## src/rtl/rv_ctrl_pkg.sv

```systemverilog
// Shared encodings for the multi-cycle RV32I control unit: opcodes, control field
// codes, FSM states and the decoded-control bundle passed from rv_decode to the FSM.
package rv_ctrl_pkg;

   localparam logic [6:0] OP_IMM = 7'b0010011;
   localparam logic [6:0] OP     = 7'b0110011;
   localparam logic [6:0] LOAD   = 7'b0000011;
   localparam logic [6:0] STORE  = 7'b0100011;
   localparam logic [6:0] LUI    = 7'b0110111;
   localparam logic [6:0] AUIPC  = 7'b0010111;
   localparam logic [6:0] JAL    = 7'b1101111;
   localparam logic [6:0] JALR   = 7'b1100111;
   localparam logic [6:0] BRANCH = 7'b1100011;

   localparam logic [2:0] IMM_R = 3'd0;
   localparam logic [2:0] IMM_I = 3'd1;
   localparam logic [2:0] IMM_S = 3'd2;
   localparam logic [2:0] IMM_B = 3'd3;
   localparam logic [2:0] IMM_J = 3'd4;
   localparam logic [2:0] IMM_U = 3'd5;

   localparam logic [1:0] RD_ALU = 2'b00;
   localparam logic [1:0] RD_MEM = 2'b01;
   localparam logic [1:0] RD_PC4 = 2'b10;

   localparam logic [2:0] BR_NONE   = 3'b010;
   localparam logic [2:0] BR_ALWAYS = 3'b011;

   localparam logic [3:0] ALU_ADD    = 4'b0000;
   localparam logic [3:0] ALU_PASS_B = 4'b1001;

   typedef enum logic [2:0] {
      FETCH, DECODE, EXEC, MEM, WB, FAULT, TRAP
   } state_e;

   typedef struct packed {
      logic [2:0] imm_type;
      logic [3:0] alu_op;
      logic       alu_a_src;
      logic       alu_b_src;
      logic [1:0] rd_src;
      logic [2:0] branch_cond;
      logic [2:0] data_size;
      logic       is_load;
      logic       is_store;
      logic       wr_rd;
      logic       illegal;
   } ctrl_t;

   // Codes 010 and 011 are the "none"/"always" markers; every other funct3 is a real compare.
   function automatic logic is_cond_branch(input logic [2:0] cond);
      return (cond != BR_NONE) && (cond != BR_ALWAYS);
   endfunction

endpackage

```

## src/rtl/rv_decode.sv

```systemverilog
// Purely combinational RV32I decoder: instruction register to control bundle.
// Unknown opcodes decode as an R-type add and raise the illegal flag.
module rv_decode
   import rv_ctrl_pkg::*;
(
   input  logic [31:0] i_ir,
   output ctrl_t       o_ctrl
);

   logic [6:0] w_opcode;
   logic [2:0] w_funct3;
   logic       w_f7b5;
   logic       w_rd_nz;
   logic       w_unused_bits;

   assign w_opcode      = i_ir[6:0];
   assign w_funct3      = i_ir[14:12];
   assign w_f7b5        = i_ir[30];
   assign w_rd_nz       = (i_ir[11:7] != 5'd0);
   assign w_unused_bits = ^{i_ir[31], i_ir[29:15]};

   always_comb begin
      o_ctrl             = '0;
      o_ctrl.branch_cond = BR_NONE;
      o_ctrl.wr_rd       = w_rd_nz;
      case (w_opcode)
         OP_IMM: begin
            o_ctrl.imm_type  = IMM_I;
            o_ctrl.alu_op    = {(w_funct3 == 3'b101) & w_f7b5, w_funct3};
            o_ctrl.alu_b_src = 1'b1;
         end
         OP: begin
            o_ctrl.imm_type = IMM_R;
            o_ctrl.alu_op   = {w_f7b5, w_funct3};
         end
         LOAD: begin
            o_ctrl.imm_type  = IMM_I;
            o_ctrl.alu_op    = ALU_ADD;
            o_ctrl.alu_b_src = 1'b1;
            o_ctrl.rd_src    = RD_MEM;
            o_ctrl.data_size = w_funct3;
            o_ctrl.is_load   = 1'b1;
         end
         STORE: begin
            o_ctrl.imm_type  = IMM_S;
            o_ctrl.alu_op    = ALU_ADD;
            o_ctrl.alu_b_src = 1'b1;
            o_ctrl.data_size = w_funct3;
            o_ctrl.is_store  = 1'b1;
            o_ctrl.wr_rd     = 1'b0;
         end
         LUI: begin
            o_ctrl.imm_type  = IMM_U;
            o_ctrl.alu_op    = ALU_PASS_B;
            o_ctrl.alu_b_src = 1'b1;
         end
         AUIPC: begin
            o_ctrl.imm_type  = IMM_U;
            o_ctrl.alu_op    = ALU_ADD;
            o_ctrl.alu_a_src = 1'b1;
            o_ctrl.alu_b_src = 1'b1;
         end
         JAL: begin
            o_ctrl.imm_type    = IMM_J;
            o_ctrl.alu_op      = ALU_ADD;
            o_ctrl.alu_a_src   = 1'b1;
            o_ctrl.alu_b_src   = 1'b1;
            o_ctrl.rd_src      = RD_PC4;
            o_ctrl.branch_cond = BR_ALWAYS;
         end
         JALR: begin
            o_ctrl.imm_type    = IMM_I;
            o_ctrl.alu_op      = ALU_ADD;
            o_ctrl.alu_b_src   = 1'b1;
            o_ctrl.rd_src      = RD_PC4;
            o_ctrl.branch_cond = BR_ALWAYS;
         end
         BRANCH: begin
            o_ctrl.imm_type    = IMM_B;
            o_ctrl.alu_op      = ALU_ADD;
            o_ctrl.alu_a_src   = 1'b1;
            o_ctrl.alu_b_src   = 1'b1;
            o_ctrl.branch_cond = w_funct3;
            o_ctrl.wr_rd       = 1'b0;
         end
         default: begin
            o_ctrl.illegal = 1'b1;
         end
      endcase
   end

endmodule

```

## src/rtl/multicycle_control_unit.sv

```systemverilog
// Multi-cycle RV32I sequencer: FETCH/DECODE/EXEC/MEM/WB with memory handshakes,
// timeout fault and retire counter. Define ILLEGAL_INSN_TRAP_EN to trap unknown opcodes.
module multicycle_control_unit
   import rv_ctrl_pkg::*;
#(
   parameter int ALU_OP_W    = 4,
   parameter int IMM_TYPE_W  = 3,
   parameter int MEM_TIMEOUT = 0,
   parameter int CNT_W       = 32
) (
   input  logic                  clk,
   input  logic                  rst,
   input  logic                  imem_ready,
   input  logic [31:0]           instr,
   input  logic                  dmem_ready,
   input  logic                  branch_taken,
   output logic                  imem_req,
   output logic                  dmem_req,
   output logic                  data_read_en,
   output logic                  data_write_en,
   output logic [2:0]            data_size,
   output logic [IMM_TYPE_W-1:0] imm_type,
   output logic [ALU_OP_W-1:0]   alu_op,
   output logic                  alu_a_src,
   output logic                  alu_b_src,
   output logic [1:0]            rd_src,
   output logic [2:0]            branch_cond,
   output logic                  ir_write_en,
   output logic                  reg_write_en,
   output logic                  pc_write_en,
   output logic                  pc_src,
   output logic [CNT_W-1:0]      instret,
`ifdef ILLEGAL_INSN_TRAP_EN
   output logic                  illegal_insn,
`endif
   output logic                  fault
);

   localparam int WAIT_W = (MEM_TIMEOUT > 1) ? $clog2(MEM_TIMEOUT) : 1;
   localparam logic [WAIT_W-1:0] WAIT_LAST = WAIT_W'((MEM_TIMEOUT > 0) ? MEM_TIMEOUT - 1 : 0);

   state_e                r_state;
   state_e                w_next;
   logic [31:0]           r_ir;
   logic [WAIT_W-1:0]     r_wait;
   logic [CNT_W-1:0]      r_instret;
   logic [IMM_TYPE_W-1:0] r_imm_type;
   logic [ALU_OP_W-1:0]   r_alu_op;
   logic                  r_alu_a_src;
   logic                  r_alu_b_src;
   logic [1:0]            r_rd_src;
   logic [2:0]            r_branch_cond;
   logic [2:0]            r_data_size;
   logic                  r_is_load;
   logic                  r_is_store;
   logic                  r_wr_rd;
   ctrl_t                 w_ctrl;
   logic                  w_wait_expired;
   logic                  w_trap;

   rv_decode u_decode (
      .i_ir   (r_ir),
      .o_ctrl (w_ctrl)
   );

`ifdef ILLEGAL_INSN_TRAP_EN
   assign w_trap = w_ctrl.illegal;
`else
   logic w_unused_illegal;
   assign w_trap           = 1'b0;
   assign w_unused_illegal = w_ctrl.illegal;
`endif

   // A ready arriving on the limit cycle wins, since ready is tested before expiry.
   assign w_wait_expired = (MEM_TIMEOUT > 0) && (r_wait == WAIT_LAST);

   always_ff @(posedge clk) begin
      if (rst) r_state <= FETCH;
      else     r_state <= w_next;
   end

   always_comb begin
      w_next = r_state;
      case (r_state)
         FETCH: begin
            if (imem_ready)          w_next = DECODE;
            else if (w_wait_expired) w_next = FAULT;
         end
         DECODE:  w_next = w_trap ? TRAP : EXEC;
         EXEC:    w_next = (r_is_load || r_is_store) ? MEM : WB;
         MEM: begin
            if (dmem_ready)          w_next = r_is_store ? FETCH : WB;
            else if (w_wait_expired) w_next = FAULT;
         end
         WB:      w_next = FETCH;
         FAULT:   w_next = FAULT;
         TRAP:    w_next = TRAP;
         default: w_next = FETCH;
      endcase
   end

   // Enables are gated by rst so a mid-operation reset suppresses any pulse that cycle.
   always_comb begin
      imem_req      = 1'b0;
      ir_write_en   = 1'b0;
      dmem_req      = 1'b0;
      data_read_en  = 1'b0;
      data_write_en = 1'b0;
      reg_write_en  = 1'b0;
      pc_write_en   = 1'b0;
      pc_src        = 1'b0;
      fault         = 1'b0;
`ifdef ILLEGAL_INSN_TRAP_EN
      illegal_insn  = 1'b0;
`endif
      if (!rst) begin
         case (r_state)
            FETCH: begin
               imem_req    = 1'b1;
               ir_write_en = imem_ready;
            end
            MEM: begin
               dmem_req      = 1'b1;
               data_read_en  = r_is_load;
               data_write_en = r_is_store;
               pc_write_en   = dmem_ready && r_is_store;
            end
            WB: begin
               reg_write_en = r_wr_rd;
               pc_write_en  = 1'b1;
               pc_src       = (r_branch_cond == BR_ALWAYS) ||
                              (is_cond_branch(r_branch_cond) && branch_taken);
            end
            FAULT:   fault = 1'b1;
`ifdef ILLEGAL_INSN_TRAP_EN
            TRAP:    illegal_insn = 1'b1;
`endif
            default: ;
         endcase
      end
   end

   always_ff @(posedge clk) begin
      if (ir_write_en) r_ir <= instr;
   end

   always_ff @(posedge clk) begin
      if (rst) begin
         r_wait <= '0;
      end else if ((r_state == FETCH && !imem_ready) || (r_state == MEM && !dmem_ready)) begin
         r_wait <= r_wait + WAIT_W'(1);
      end else begin
         r_wait <= '0;
      end
   end

   always_ff @(posedge clk) begin
      if (rst)              r_instret <= '0;
      else if (pc_write_en) r_instret <= r_instret + CNT_W'(1);
   end

   always_ff @(posedge clk) begin
      if (rst) begin
         r_imm_type    <= '0;
         r_alu_op      <= '0;
         r_alu_a_src   <= 1'b0;
         r_alu_b_src   <= 1'b0;
         r_rd_src      <= RD_ALU;
         r_branch_cond <= BR_NONE;
         r_data_size   <= 3'd0;
         r_is_load     <= 1'b0;
         r_is_store    <= 1'b0;
         r_wr_rd       <= 1'b0;
      end else if (r_state == DECODE) begin
         r_imm_type    <= IMM_TYPE_W'(w_ctrl.imm_type);
         r_alu_op      <= ALU_OP_W'(w_ctrl.alu_op);
         r_alu_a_src   <= w_ctrl.alu_a_src;
         r_alu_b_src   <= w_ctrl.alu_b_src;
         r_rd_src      <= w_ctrl.rd_src;
         r_branch_cond <= w_ctrl.branch_cond;
         r_data_size   <= w_ctrl.data_size;
         r_is_load     <= w_ctrl.is_load;
         r_is_store    <= w_ctrl.is_store;
         r_wr_rd       <= w_ctrl.wr_rd;
      end
   end

   assign instret     = r_instret;
   assign imm_type    = r_imm_type;
   assign alu_op      = r_alu_op;
   assign alu_a_src   = r_alu_a_src;
   assign alu_b_src   = r_alu_b_src;
   assign rd_src      = r_rd_src;
   assign branch_cond = r_branch_cond;
   assign data_size   = r_data_size;

endmodule

```

## config.mk

```make
export PLATFORM = ihp-sg13g2
export DESIGN_NAME = multicycle_control_unit
export DESIGN_NICKNAME = d
export VERILOG_FILES = /design/src/rtl/rv_ctrl_pkg.sv /design/src/rtl/rv_decode.sv /design/src/rtl/multicycle_control_unit.sv
export SDC_FILE = /design/constraint.sdc
export NUM_CORES = 1
export LEC_CHECK = 0
export ABC_AREA = 1
export BUFFER_PORTS_ARGS = -buffer_cell sg13g2_buf_2
export CORE_MARGIN = 20
export CORE_UTILIZATION = 48
export CTS_CLUSTER_SIZE = 5
export DETAILED_ROUTE_END_ITERATION = 16
export GPL_TIMING_DRIVEN = 1
export PLACE_DENSITY = 0.77
export SYNTH_ARGS = -nofsm -noshare
export SYNTH_HDL_FRONTEND = slang
export SYNTH_SLANG_ARGS = --single-unit
export TNS_END_PERCENT = 30
```

## constraint.sdc

```tcl
create_clock -name clk -period 1.9 [get_ports clk]
set_clock_uncertainty 0.1 [all_clocks]
set_input_delay 0.095 -clock clk [delete_from_list [all_inputs] [get_ports clk]]
set_output_delay 0.095 -clock clk [all_outputs]
set_load 0.1 [all_outputs]
```

=== Word-level counts from Yosys, hierarchy flattened ===
Cells that the tools add are included.

* Bits in writable memories: 0
* Latch bits: 0
* Bits in registers: 86
* Word-level logic and storage cells: 82
* Bits in read-only memories: 0
* Input bits: 37
* Output and inout port bits: 58
* Memories: 0

* Reduce and logical (&&, ||, !) cells: 14
* Add/subtract/negate cells: 1
* Multiply operators: 0
* Div/mod/pow operators: 0
* $lt $le $gt $ge: 0
* Muxes and demuxes: 32
* Shifts and indexed selects: 0
* Equal/unequal tests: 21
* Bitwise logic cells: 1

{| class="wikitable"
|+ Operator list
! cell !! number
|-
| 7-bit case mux with 8 select lines || 1
|-
| 32-bit by 1-bit adder with 32-bit output (second input constant) || 1
|-
| 1-bit two-way mux || 22
|-
| 7-bit by 6-bit == test with 1-bit output (second input constant) || 3
|-
| 7-bit == test (second input constant) || 3
|-
| 3-bit case mux with 6 select lines || 1
|-
| 3-bit two-way mux || 5
|-
| 7-bit by 5-bit == test with 1-bit output (second input constant) || 2
|-
| 3-bit == test (second input constant) || 4
|-
| 3-bit by 2-bit == test with 1-bit output (second input constant) || 3
|-
| 2-bit OR reduction || 4
|-
| 8-bit OR reduction || 1
|-
| 7-bit by 2-bit == test with 1-bit output (second input constant) || 1
|-
| 3-bit by 2-bit inequality test with 1-bit output (second input constant) || 2
|-
| 3-bit case mux with 2 select lines || 1
|-
| 5-bit nonzero test || 1
|-
| 2-bit inequality test (second input constant) || 2
|-
| 2-bit case mux with 2 select lines || 1
|-
| 3-bit by 1-bit == test with 1-bit output (second input constant) || 1
|-
| 1-bit logical AND || 3
|-
| 3-bit zero test || 1
|-
| 3-bit OR reduction || 1
|-
| 1-bit logical OR || 2
|-
| 1-bit case mux with 2 select lines || 1
|-
| 2 further kinds || 2
|}

=== Logic depth before layout (Yosys ltp) ===
Gate-level depths: netlist (run 1).

* Depth after elaboration: 6
* Gate-level depth with buffers: 16
* Mapped depth without buffers: 16

=== Cells and area by module ===
A second synthesis (run 1) with hierarchy kept.

* Cell total of the unflattened synthesis: 445
* Area total of the unflattened synthesis: 7518.9 um2

{| class="wikitable"
|+ Modules (own cells, without submodules)
! module !! instances !! cells each !! seq. area each (um2) !! area an instance (um2)
|-
| multicycle_control_unit || 1 || 380 || 4262.0 || 6981.8
|-
| rv_decode || 1 || 65 || 0.0 || 537.1
|}

=== Least setup slack after synthesis (run 1) ===
Ideal clock, no wire load.

* Path type: register -> register
* Start point: register r_instret[3] (netlist: instret[3])
* End point: register r_instret[29] (netlist: instret[29])
* Clock period less this slack: 2071 ps
* Slack: -171 ps
* Cell stages (with the launch flop): 13
* Data required time: 1679 ps
* Buffers on the path: 0
* Arrival time: 1850 ps
* Setup time: 121 ps
* Cells stage by stage: dfrbpq_1 > nand2_1 > nor2_1 > nand2_1 > nor2b_1 > nand4_1 > nor3_2 > nand4_1 > nor3_2 > nand3_1 > nand2_1 > nand2_1 > nor2_1

* Word-level cells in the longest chain between the ends: 1

{| class="wikitable"
|+ RTL lines
! item !! line !! text
|-
| start: declaration || multicycle_control_unit.sv:46 || <nowiki>logic [CNT_W-1:0] r_instret;</nowiki>
|-
| start signal: assignment || multicycle_control_unit.sv:159 || <nowiki>else if (pc_write_en) r_instret <= r_instret + CNT_W'(1);</nowiki>
|-
| 32-bit by 1-bit adder with 32-bit output || multicycle_control_unit.sv:159 ||
|}

No other way between the ends.
A chain may end at the register's enable or synchronous reset.

=== Final worst setup path (run 1) ===
* Start point: register r_state[1]
* End point: register r_instret[27] (netlist: instret[27])

* Word-level cells in the longest chain between the ends: 3
* Elaborated cells between the ends (all ways): 4
* Classes of those cells: eq/ne: 2; mux: 2

{| class="wikitable"
|+ RTL lines
! item !! line !! text
|-
| start: declaration || multicycle_control_unit.sv:42 || <nowiki>state_e r_state;</nowiki>
|-
| start signal: assignment || multicycle_control_unit.sv:79 || <nowiki>else r_state <= w_next;</nowiki>
|-
| 3-bit == test or 3-bit by 2-bit == test with 1-bit output (tied branches) || multicycle_control_unit.sv:117 || <nowiki>case (r_state)</nowiki>
|-
| 1-bit case mux with 2 select lines * || multicycle_control_unit.sv:117 ||
|-
| 1-bit two-way mux * || multicycle_control_unit.sv:116 || <nowiki>if (!rst) begin</nowiki>
|}

Mark *: on every way between the ends. The rest lies on a longest branch, timed or not.

==> metrics.md, run 1 <==
| Metric | Value |
|---|---|
| CTS clk-pin slew, worst paths | `0.03 ns` |
| Clock Path Buffers | `2` |
| Worst setup path class | `flip-flop to flip-flop` |
| DP Cell Count | `558` |
| DIE AREA | `0.0236 mm2` |
| Worst slew margin | `89.9%` |
| Yosys top cell by area | `dfrbpq_1` |
| Slew @ Worst Pin | `0.253 ns` |
| Vias in the first global route | `3073` |
| Die H | `153 um` |
| Sw Pwr | `0.00110 W` |
| # IOs | `95` |
| Switching Share | `25.3%` |
| Delay of the slowest critical-path stage | `0.21 ns` |
| Part of the power in registers | `55.6%` |
| Top FF cell, synth | `dfrbpq_1` |
| RePlAce Congestion | `0.526` |
| Largest net degree at the start of global routing | `17` |
| Nets | `641` |
| Via count | `3118` |
| Worst EP required | `2.01 ns` |
| Internal | `0.00324 W` |
| Ranking of synthesized cells by area | `dfrbpq_1 55%, nand2_1 6.8%, nor2_1 6.6%` |
| Crit path DAT | `1.92 ns` |
| Vias/cell | `5.06` |
| CP delay by family, top | `simple AND/OR/NAND/NOR gates` |
| CTS H-tree depth | `4` |
| Pre-CTS setup slack | `0.0478 ns` |
| Mapped Cells | `407` |
| Hold crit path type | `flip-flop to flip-flop` |
| Post-synthesis sequential area ratio | `55.5%` |
| Crit path capture type | `flip-flop` |
| Max Freq | `552 MHz` |
| Global-route wire length before repair | `19.7 mm` |
| Commonest cells in the synthesized netlist | `70 x dfrbpq_1, 61 x inv_1, 58 x nand2_1` |
| Non-filler cells, final | `616` |
| Post-route DRC | `0` |
| Final core utilization | `66.8%` |
| Worst Path Max Fanout | `4` |
| Avg Inst Size Synth | `15.2 um2` |
| Max-cap viol count | `0` |
| Share of cells above drive strength 1 | `19.0%` |
| Number of port buffers | `78` |
| Unrepaired setup endpoints after global routing | `yes` |
| Yosys reg bits | `70` |
| Clk pwr share | `25.0%` |
| Remaining antenna violation count after routing | `0` |
| Die W | `153 um` |
| Area growth, synth to finish | `34.2%` |
| Mapped Area | `0.00618 mm2` |
| Count leader, synth | `dfrbpq_1` |
| Pre-antenna DRT Iters | `4` |
| All-layer global routing usage | `7.43%` |
| Pins over their fanout limit | `1` |
| Iter 0 DRT Violations | `220` |
| Final Hold Vio Count | `0` |
| Startpoint Class | `flip-flop` |
| Initial Utilization | `49.8%` |
| Antenna violations before repair | `0` |
| # fillers | `633` |
| Slowest library cell on the worst path | `dfrbpq_2` |
| Worst ir drop on vdd | `6.06 mV` |
| Hpwl dp | `9.61 mm` |
| Status | `finished, violations left` |
| Fin crit share | `95.4%` |
| Combinational share of power | `19.4%` |
| Min cycle time layout | `1.81 ns` |
| Violated checks | `fanout limit` |
| Share of the synthesized area in the top cell type | `55.5%` |
| CTS Buf Count | `17` |
| Total core area | `0.0124 mm2` |
| Yosys cell types | `26` |
| Worst skew pair latency | `0.33 ns` |
| Clk sink count | `70` |
| Row cnt | `29` |
| Final setup fails | `0` |
| Final Max Tran Viols | `0` |
| Wire per inst | `20.3 um` |
| CP bufs+invs | `3` |
| Detailed Route WL | `12.5 mm` |
| Critical path cell sequence | `inv_2 > nor3_2 > nand4_1 > nand2_2 > nand4_1 > nor3_2 > nand4_1 > buf_4 > nor3_2 > buf_2 > nand3_1 > nand2_1 > nor2b_1` |
| CTS tree | `built` |
| Synth Warn # | `1` |
| Root Driver | `buf_4` |
| Final worst slack | `0.0869 ns` |
| Well Taps | `0` |
| Lkg Pwr | `302 nW` |
| Global route total overflow | `0` |
| Pwr Density | `523 mW/mm2` |
| Ant diodes | `0` |
-- what timing repair did --
action / CTS / global route
hold buffers: 20 / 0
gates resized for setup: 0 / 2
endpoints found under the setup margin: 0 / 11
setup buffers: 0 / 7
endpoints found under the hold margin: 23 / 0
-- final cells by class --
type | instances | area (um2) | share of cell area (%)
Sequential cell | 70 | 3440 | 41.5
Clock buffer | 21 | 421 | 5.07
Timing Repair Buffer | 122 | 1220 | 14.7
Inverter | 64 | 365 | 4.40
Multi-Input combinational cell | 259 | 2290 | 27.6
Tie cell | 70 | 508 | 6.12
Clock inverter | 10 | 54.4 | 0.656
-- logic make-up after synthesis --
group / Yosys count / synth area share (%)
compound gates: 56 / 8.36
xor+xnor: 1 / 0.235
other cells: 1 / 0.117
buf+inv: 77 / 7.69
flops: 70 / 55.5
simple gates: 195 / 26.1
mux: 7 / 2.05
-- worst register-to-register path: cells and delay by family, from the launching register on --
family                 cells  stage delay [ns]
AND/OR/NAND/NOR           10             1.10
flip-flops                 1             0.21
buffers and inverters      3             0.29
-- routing by layer --
metal / track usage (%) / routed length, um / vias to the layer above
Metal1: - / - / 1715
Metal3: 10.8 / 5140 / 70
Metal5: 0 / 0 / -
Metal2: 20.1 / 7120 / 1333
Metal4: 0 / 275 / 0
-- path summary, 6_finish.rpt --
check | startpoint | endpoint | slack [ns] | cells after the start
setup / recovery | r_state[1] | instret[27] | 0.09 | 13
hold / removal | r_ir[30] | r_ir[30] | 0.20 | 2
hold reg to reg | r_ir[30] | r_ir[30] | 0.20 | 2
setup reg to reg | r_state[1] | instret[27] | 0.09 | 13
-- flip-flops by register name, indices dropped and copies added, names as in the netlist --
signal / count
instret: 32
r_ir: 16
alu_op: 4
branch_cond: 3
data_size: 3
imm_type: 3
r_state: 3
alu_a_src: 1
alu_b_src: 1
r_is_load: 1
r_is_store: 1
r_wr_rd: 1
rd_src: 1
-- per-stage QoR --
| stage | total power [W] | hold WS, ns | instance area (um2) | setup TNS [ns] |
|---|---|---|---|---|
| global route | 0.00453 | 0.180 | 8300 | -0.111 |
| finish | 0.00434 | 0.204 | 8300 | 0 |
| floorplan | 0.00303 | 0.109 | 6710 | -0.293 |
| global placement | 0.00320 | 0.169 | 7430 | 0 |
| CTS | 0.00436 | 0.179 | 8230 | 0 |
| detailed placement | 0.00323 | 0.173 | 7430 | 0 |
-- cell usage in the layout (no fill, tap or decap), drive strengths merged --
| cell | netlist | final |
|---|---|---|
| nor2b | 7 | 7 |
| nor4 | 6 | 6 |
| mux2 | 7 | 7 |
| nand3b | 2 | 2 |
| or2 | 1 | 1 |
| tiehi | 1 | 70 |
| nand2 | 59 | 59 |
| nand4 | 6 | 6 |
| nand3 | 9 | 9 |
| a21oi | 37 | 37 |
| nand2b | 1 | 1 |
| a22oi | 5 | 5 |
| dfrbpq | 70 | 70 |
| dlygate4sd3 | 0 | 20 |
| xor2 | 1 | 1 |
| nor2 | 58 | 58 |
| and2 | 5 | 5 |
| nor3 | 41 | 41 |
| o21ai | 14 | 14 |
| inv | 64 | 74 |
| buf | 13 | 123 |
-- power groups by stage --
stage | clock network, W | logic [W] | registers (W)
floorplan | 0 | 0.000416 | 0.00261
detailed placement | 0 | 0.000798 | 0.00243
CTS | 0.00111 | 0.000836 | 0.00241
finish | 0.00109 | 0.000840 | 0.00241
global route | 0.00118 | 0.000917 | 0.00243
global placement | 0 | 0.000780 | 0.00242
No activity file was read; power rests on OpenSTA's default activity.
==> inputs of run 2 (changes only) <==
--- a/config.mk
+++ b/config.mk
@@ -8,12 +8,13 @@
 export ABC_AREA = 1
 export BUFFER_PORTS_ARGS = -buffer_cell sg13g2_buf_2
 export CORE_MARGIN = 20
-export CORE_UTILIZATION = 48
+export CORE_UTILIZATION = 51
 export CTS_CLUSTER_SIZE = 5
 export DETAILED_ROUTE_END_ITERATION = 16
 export GPL_TIMING_DRIVEN = 1
-export PLACE_DENSITY = 0.77
+export PLACE_DENSITY = 0.79
 export SYNTH_ARGS = -nofsm -noshare
 export SYNTH_HDL_FRONTEND = slang
+export SYNTH_HIERARCHICAL = 1
 export SYNTH_SLANG_ARGS = --single-unit
 export TNS_END_PERCENT = 30
==> run 2 against run 1 <==
Combinational power is 38% higher. Clock-buffer cell count down 4. Fmax increased by 5.4%. Critical path type unchanged. The run still ends with fanout limit unresolved. Sequential share of layout area down 0.68 points. Utilization increased by 5.3 points. Critical path depth down 2.
==> metrics.md, run 2 <==
| Metric | Value |
|---|---|
| Status | `finished, violations left` |
| Violated checks | `fanout limit` |
| HP Start | `alu_op[0]` |
| Final Max Tran Viols | `0` |
| Iter 0 DRT Violations | `202` |
| Largest net degree at the start of global routing | `17` |
| CP delay by family, top | `simple AND/OR/NAND/NOR gates` |
| Vias/cell | `4.97` |
| FF-to-FF path depth | `11` |
| Clock Path Buffers | `2` |
| Crit path DAT | `1.82 ns` |
| Fin crit share | `90.6%` |
| Final setup fails | `0` |
| Max-cap viol count | `0` |
| Switching Share | `28.3%` |
| RR Startpoint | `instret[14]` |
| Crit path capture type | `flip-flop` |
| Delay of the slowest critical-path stage | `0.23 ns` |
| Global route total overflow | `0` |
| CTS tree | `built` |
| Vias in the first global route | `3210` |
| Synth Warn # | `4` |
| Unrepaired setup endpoints after global routing | `no` |
| Critical path's most frequent cell | `nor2_1` |
| Worst Path Max Fanout | `5` |
| CTS Buf Count | `17` |
| Post-DP Area | `0.00775 mm2` |
| Pre-CTS setup slack | `0.120 ns` |
| Combinational share of power | `24.1%` |
| Hold depth | `2` |
| Ant diodes | `0` |
| Remaining antenna violation count after routing | `0` |
| Hpwl dp | `9.61 mm` |
| FF-to-FF End | `instret[30]` |
| Startpoint Class | `flip-flop` |
| Worst slew margin | `89.9%` |
| Total core area | `0.0118 mm2` |
| Wire per inst | `19.9 um` |
| RePlAce Congestion | `0.546` |
| Pwr Density | `563 mW/mm2` |
| Levels on crit path | `11` |
| Worst ir drop on vdd | `8.92 mV` |
| DIE AREA | `0.0232 mm2` |
| Worst skew pair latency | `0.33 ns` |
| Internal | `0.00345 W` |
| Area growth, synth to finish | `32.8%` |
| Pins over their fanout limit | `1` |
| # IOs | `95` |
| Slowest library cell on the worst path | `nand4_1` |
| Min cycle time layout | `1.72 ns` |
| Clk pwr share | `21.9%` |
| Lkg Pwr | `257 nW` |
| Worst EP required | `2.00 ns` |
| Global-route wire length before repair | `19.4 mm` |
| Number of port buffers | `78` |
| Pre-antenna DRT Iters | `4` |
| Part of the power in registers | `54.0%` |
| Final Hold Vio Count | `0` |
| Initial Utilization | `54.3%` |
| Most frequent cells in the layout | `76 x buf_2, 71 x tiehi, 69 x dfrbpq_1` |
| R2r setup slk | `0.18 ns` |
| Root Driver | `buf_4` |
| Clk sink count | `71` |
| Detailed Route WL | `12.2 mm` |
| Design Area, Final | `0.00853 mm2` |
| All-layer global routing usage | `7.30%` |
| Final worst slack | `0.179 ns` |
| Max Freq | `581 MHz` |
| Antenna violations before repair | `0` |
| Critical path cell sequence | `nand2_1 > nor2_1 > nand3_1 > nor2b_1 > nand4_1 > nor3_2 > buf_2 > inv_4 > nor2b_2 > nor2_1 > nor2_1` |
| CTS H-tree depth | `4` |
| Sw Pwr | `0.00136 W` |
| Via count | `3039` |
| Die W | `152 um` |
| Mapped Cells | `411` |
| Mapped Area | `0.00643 mm2` |
| Share of cells above drive strength 1 | `21.9%` |
| CP bufs+invs | `2` |
| Row cnt | `28` |
| Slew @ Worst Pin | `0.252 ns` |
| Nets | `642` |
| # fillers | `569` |
| Post-route DRC | `0` |
| Worst Hold Path EP | `alu_op[0]` |
| Worst setup path class | `flip-flop to flip-flop` |
| Die H | `152 um` |
| Max reg flops | `32` |
| CTS clk-pin slew, worst paths | `0.03 ns` |
| Most common cell after layout, fill and taps aside | `buf_2` |
| Hold crit path type | `flip-flop to flip-flop` |
| Well Taps | `0` |
| Avg Inst Size Synth | `15.6 um2` |
## run 2: routing by layer
metal	GRT usage, %	wire length (um)	vias up
Metal5	0	0	-
Metal4	0	191	0
Metal3	11.6	5330	43
Metal2	18.4	6660	1296
Metal1	-	-	1700
## run 2: worst max-delay path by stage
stage / to / start
finish: instret[30] / instret[14]
global route: instret[30] / instret[14]
CTS: ir_write_en / r_state[2]
detailed placement: instret[30] / instret[14]
global placement: instret[30] / instret[14]
floorplan: instret[31] / r_state[2]
## run 2: power groups by stage
stage	Combinational [W]	Sequential, W	Clock (W)
3_5_place_dp	0.00113	0.00262	0
5_1_grt	0.00125	0.00263	0.00114
2_1_floorplan	0.000536	0.00295	0
6_report	0.00116	0.00260	0.00105
4_1_cts	0.00116	0.00260	0.00108
3_3_place_gp	0.00110	0.00261	0
## run 2: through the flow
stage	TNS, ns	utilization, %	total power (W)	hold slack [ns]	std cells
2_1_floorplan	-5.51	-	0.00348	0.126	481
3_3_place_gp	0	65.5	0.00371	0.176	564
3_5_place_dp	0	65.5	0.00375	0.179	564
4_1_cts	0	71.9	0.00483	0.188	609
5_1_grt	0	72.1	0.00501	0.194	612
6_report	0	72.1	0.00481	0.188	612
## run 2: what timing repair did
action | in CTS | in global routing
hold endpoints to repair | 21 | 0
setup buffers | 0 | 3
hold buffers | 19 | 0
setup endpoints to repair | 0 | 4
resized for setup | 0 | 1
## run 2: cell type report
cell class	count	area, um2	area share (%)
multi-input combinational	259	2420	28.4
inverter	66	405	4.74
clock inverter	9	49.0	0.574
sequential	71	3480	40.8
timing repair buffer	119	1270	14.8
tie	71	515	6.04
clock buffer	17	392	4.59
## run 2: tightest hold or removal path, delay by kind of cell (launching register included)
family | cells | cell delay (ns)
flip-flops | 1 | 0.18
AO/OA/AOI/OAI | 1 | 0.05
buffers and inverters | 1 | 0.03
==> inputs of run 3 (changes only) <==
--- a/config.mk
+++ b/config.mk
@@ -6,12 +6,15 @@
 export NUM_CORES = 1
 export LEC_CHECK = 0
 export ABC_AREA = 1
+export ABC_CLOCK_PERIOD_IN_PS = 1900
 export BUFFER_PORTS_ARGS = -buffer_cell sg13g2_buf_2
+export CAP_MARGIN = 20
 export CORE_MARGIN = 20
 export CORE_UTILIZATION = 51
 export CTS_CLUSTER_SIZE = 5
 export DETAILED_ROUTE_END_ITERATION = 16
 export GPL_TIMING_DRIVEN = 1
+export MAX_ROUTING_LAYER = Metal4
 export PLACE_DENSITY = 0.79
 export SYNTH_ARGS = -nofsm -noshare
 export SYNTH_HDL_FRONTEND = slang
==> run 3 against run 2 <==
The run still ends with fanout limit unresolved. Clock-buffer cell count stayed put. Sequential share of layout area stayed put. Global-route usage is 2.9 points higher. Register-to-register slack hardly changed. Cell area stayed put. Sequential power hardly changed. Utilization stayed put. Final cell count stayed put. Clock power hardly changed. Largest power group unchanged. Sequential cell count stayed put. Setup slack worse by 0.0030 ns. Routed wire length is 0.21% higher.
==> metrics.md, run 3 (synthesis results as in run 2) <==
| Metric | Value |
|---|---|
| Crit path DAT | `1.82 ns` |
| CTS tree | `built` |
| FF-to-FF path depth | `11` |
| Total core area | `0.0118 mm2` |
| Max-cap viol count | `0` |
| Levels on crit path | `11` |
| CP startpoint | `instret[14]` |
| All-layer global routing usage | `10.2%` |
| Pwr Density | `563 mW/mm2` |
| Design Area, Final | `0.00853 mm2` |
| Most common cell after layout, fill and taps aside | `buf_2` |
| Worst Path Max Fanout | `5` |
| Row cnt | `28` |
| Most frequent cells in the layout | `76 x buf_2, 71 x tiehi, 69 x dfrbpq_1` |
| Via count | `3056` |
| Final Hold Vio Count | `0` |
| Vias in the first global route | `3233` |
| Antenna violations before repair | `0` |
| Worst EP required | `2.00 ns` |
| Critical path's most frequent cell | `nor2_1` |
| # fillers | `569` |
| Number of port buffers | `78` |
| Pins over their fanout limit | `1` |
| Pre-antenna DRT Iters | `4` |
| Clock Path Buffers | `2` |
| Slowest library cell on the worst path | `nand4_1` |
| Worst skew pair latency | `0.33 ns` |
| Largest net degree at the start of global routing | `17` |
| Startpoint Class | `flip-flop` |
| Unrepaired setup endpoints after global routing | `no` |
| CP delay by family, top | `simple AND/OR/NAND/NOR gates` |
| Slew @ Worst Pin | `0.251 ns` |
| Detailed Route WL | `12.2 mm` |
| Root Driver | `buf_4` |
| Nets | `642` |
| CP bufs+invs | `2` |
| Share of cells above drive strength 1 | `21.9%` |
| CTS clk-pin slew, worst paths | `0.03 ns` |
| CP endpoint | `instret[30]` |
| Ant diodes | `0` |
| Critical path cell sequence | `nand2_1 > nor2_1 > nand3_1 > nor2b_1 > nand4_1 > nor3_2 > buf_2 > inv_4 > nor2b_2 > nor2_1 > nor2_1` |
| Crit path capture type | `flip-flop` |
| Die H | `152 um` |
| FF-to-FF End | `instret[30]` |
| Final Max Tran Viols | `0` |
| Wire per inst | `19.9 um` |
| Lkg Pwr | `257 nW` |
| Post-DP Area | `0.00775 mm2` |
| Vias/cell | `4.99` |
| RePlAce Congestion | `0.666` |
| Well Taps | `0` |
| Setup TNS | `0 ns` |
| CTS Buf Count | `17` |
| Final setup fails | `0` |
| Violated checks | `fanout limit` |
| # IOs | `95` |
| Delay of the slowest critical-path stage | `0.24 ns` |
| Hpwl dp | `9.61 mm` |
| Total power draw | `0.00480 W` |
| Max reg flops | `32` |
| Worst ir drop on vdd | `8.90 mV` |
| Area growth, synth to finish | `32.8%` |
| Global route total overflow | `0` |
| Iter 0 DRT Violations | `152` |
| Global-route wire length before repair | `19.5 mm` |
| Worst setup path class | `flip-flop to flip-flop` |
| R2r setup slk | `0.18 ns` |
| Initial Utilization | `54.3%` |
| Fin crit share | `90.7%` |
| RR Startpoint | `instret[14]` |
| Post-route DRC | `0` |
| Hold crit path type | `flip-flop to flip-flop` |
| Die W | `152 um` |
| Worst slew margin | `90.0%` |
| Max Freq | `580 MHz` |
| CTS H-tree depth | `4` |
| Status | `finished, violations left` |
| Clk sink count | `71` |
| Remaining antenna violation count after routing | `0` |
| DIE AREA | `0.0232 mm2` |
| Min cycle time layout | `1.72 ns` |
## run 3: cell counts in the layout (fill, tap and decap cells not counted)
Identical to the previous run, type by type.
## run 3: routing by layer
layer | wire, um | share of wire [%] | global-route usage [%] | vias up
Metal2 | 6650 | 54 | 18.4 | 1309
Metal3 | 5330 | 44 | 11.6 | 49
Metal4 | 229 | 1.9 | 0 | 0
Metal5 | 0 | 0 | - | -
Metal1 | - | - | - | 1698
## run 3: layout make-up
type	instances	area (um2)	area share (%)
sequential	71	3480	40.8
timing repair buffer	119	1270	14.8
clock inverter	9	49.0	0.574
multi-input combinational	259	2420	28.4
clock buffer	17	392	4.59
inverter	66	405	4.74
tie	71	515	6.04
## run 3: worst min path at each step
stage | start | endpoint | cells after the start
CTS | alu_b_src | alu_b_src | 2
global route | instr[13] | r_ir[13] | 3
global placement | rd_src[0] | rd_src[0] | 2
finish | alu_op[0] | alu_op[0] | 2
detailed placement | alu_b_src | alu_b_src | 2
floorplan | instr[30] | r_ir[30] | 1
## run 3: worst register-to-register path, stage delays in order, from the launching register on
cell      delay [ns]
dfrbpq_1        0.21
nand2_1         0.09
nor2_1          0.17
nand3_1         0.13
nor2b_1         0.12
nand4_1         0.24
nor3_2          0.14
buf_2           0.13
inv_4           0.04
nor2b_2         0.09
nor2_1          0.06
nor2_1          0.08
## run 3: timing repair
action / CTS / global route
setup endpoints to repair: 0 / 4
setup buffers: 0 / 3
hold endpoints to repair: 21 / 0
gates resized for setup: 0 / 1
hold buffers: 19 / 0
## run 3: power by group
group	internal, W	switching [W]
sequential	0.00245	0.000144
clock	0.000648	0.000406
combinational	0.000347	0.000809
## run 3: stage by stage
stage | hold slack, ns | instances | setup WS (ns) | util (%)
final | 0.188 | 612 | 0.176 | 72.1
after global routing | 0.194 | 612 | 0.0212 | 72.1
after CTS | 0.188 | 609 | 0.0853 | 71.9
after detailed placement | 0.179 | 564 | 0.120 | 65.5
after global placement | 0.176 | 564 | 0.181 | 65.5
after floorplan | 0.126 | 481 | -0.249 | -
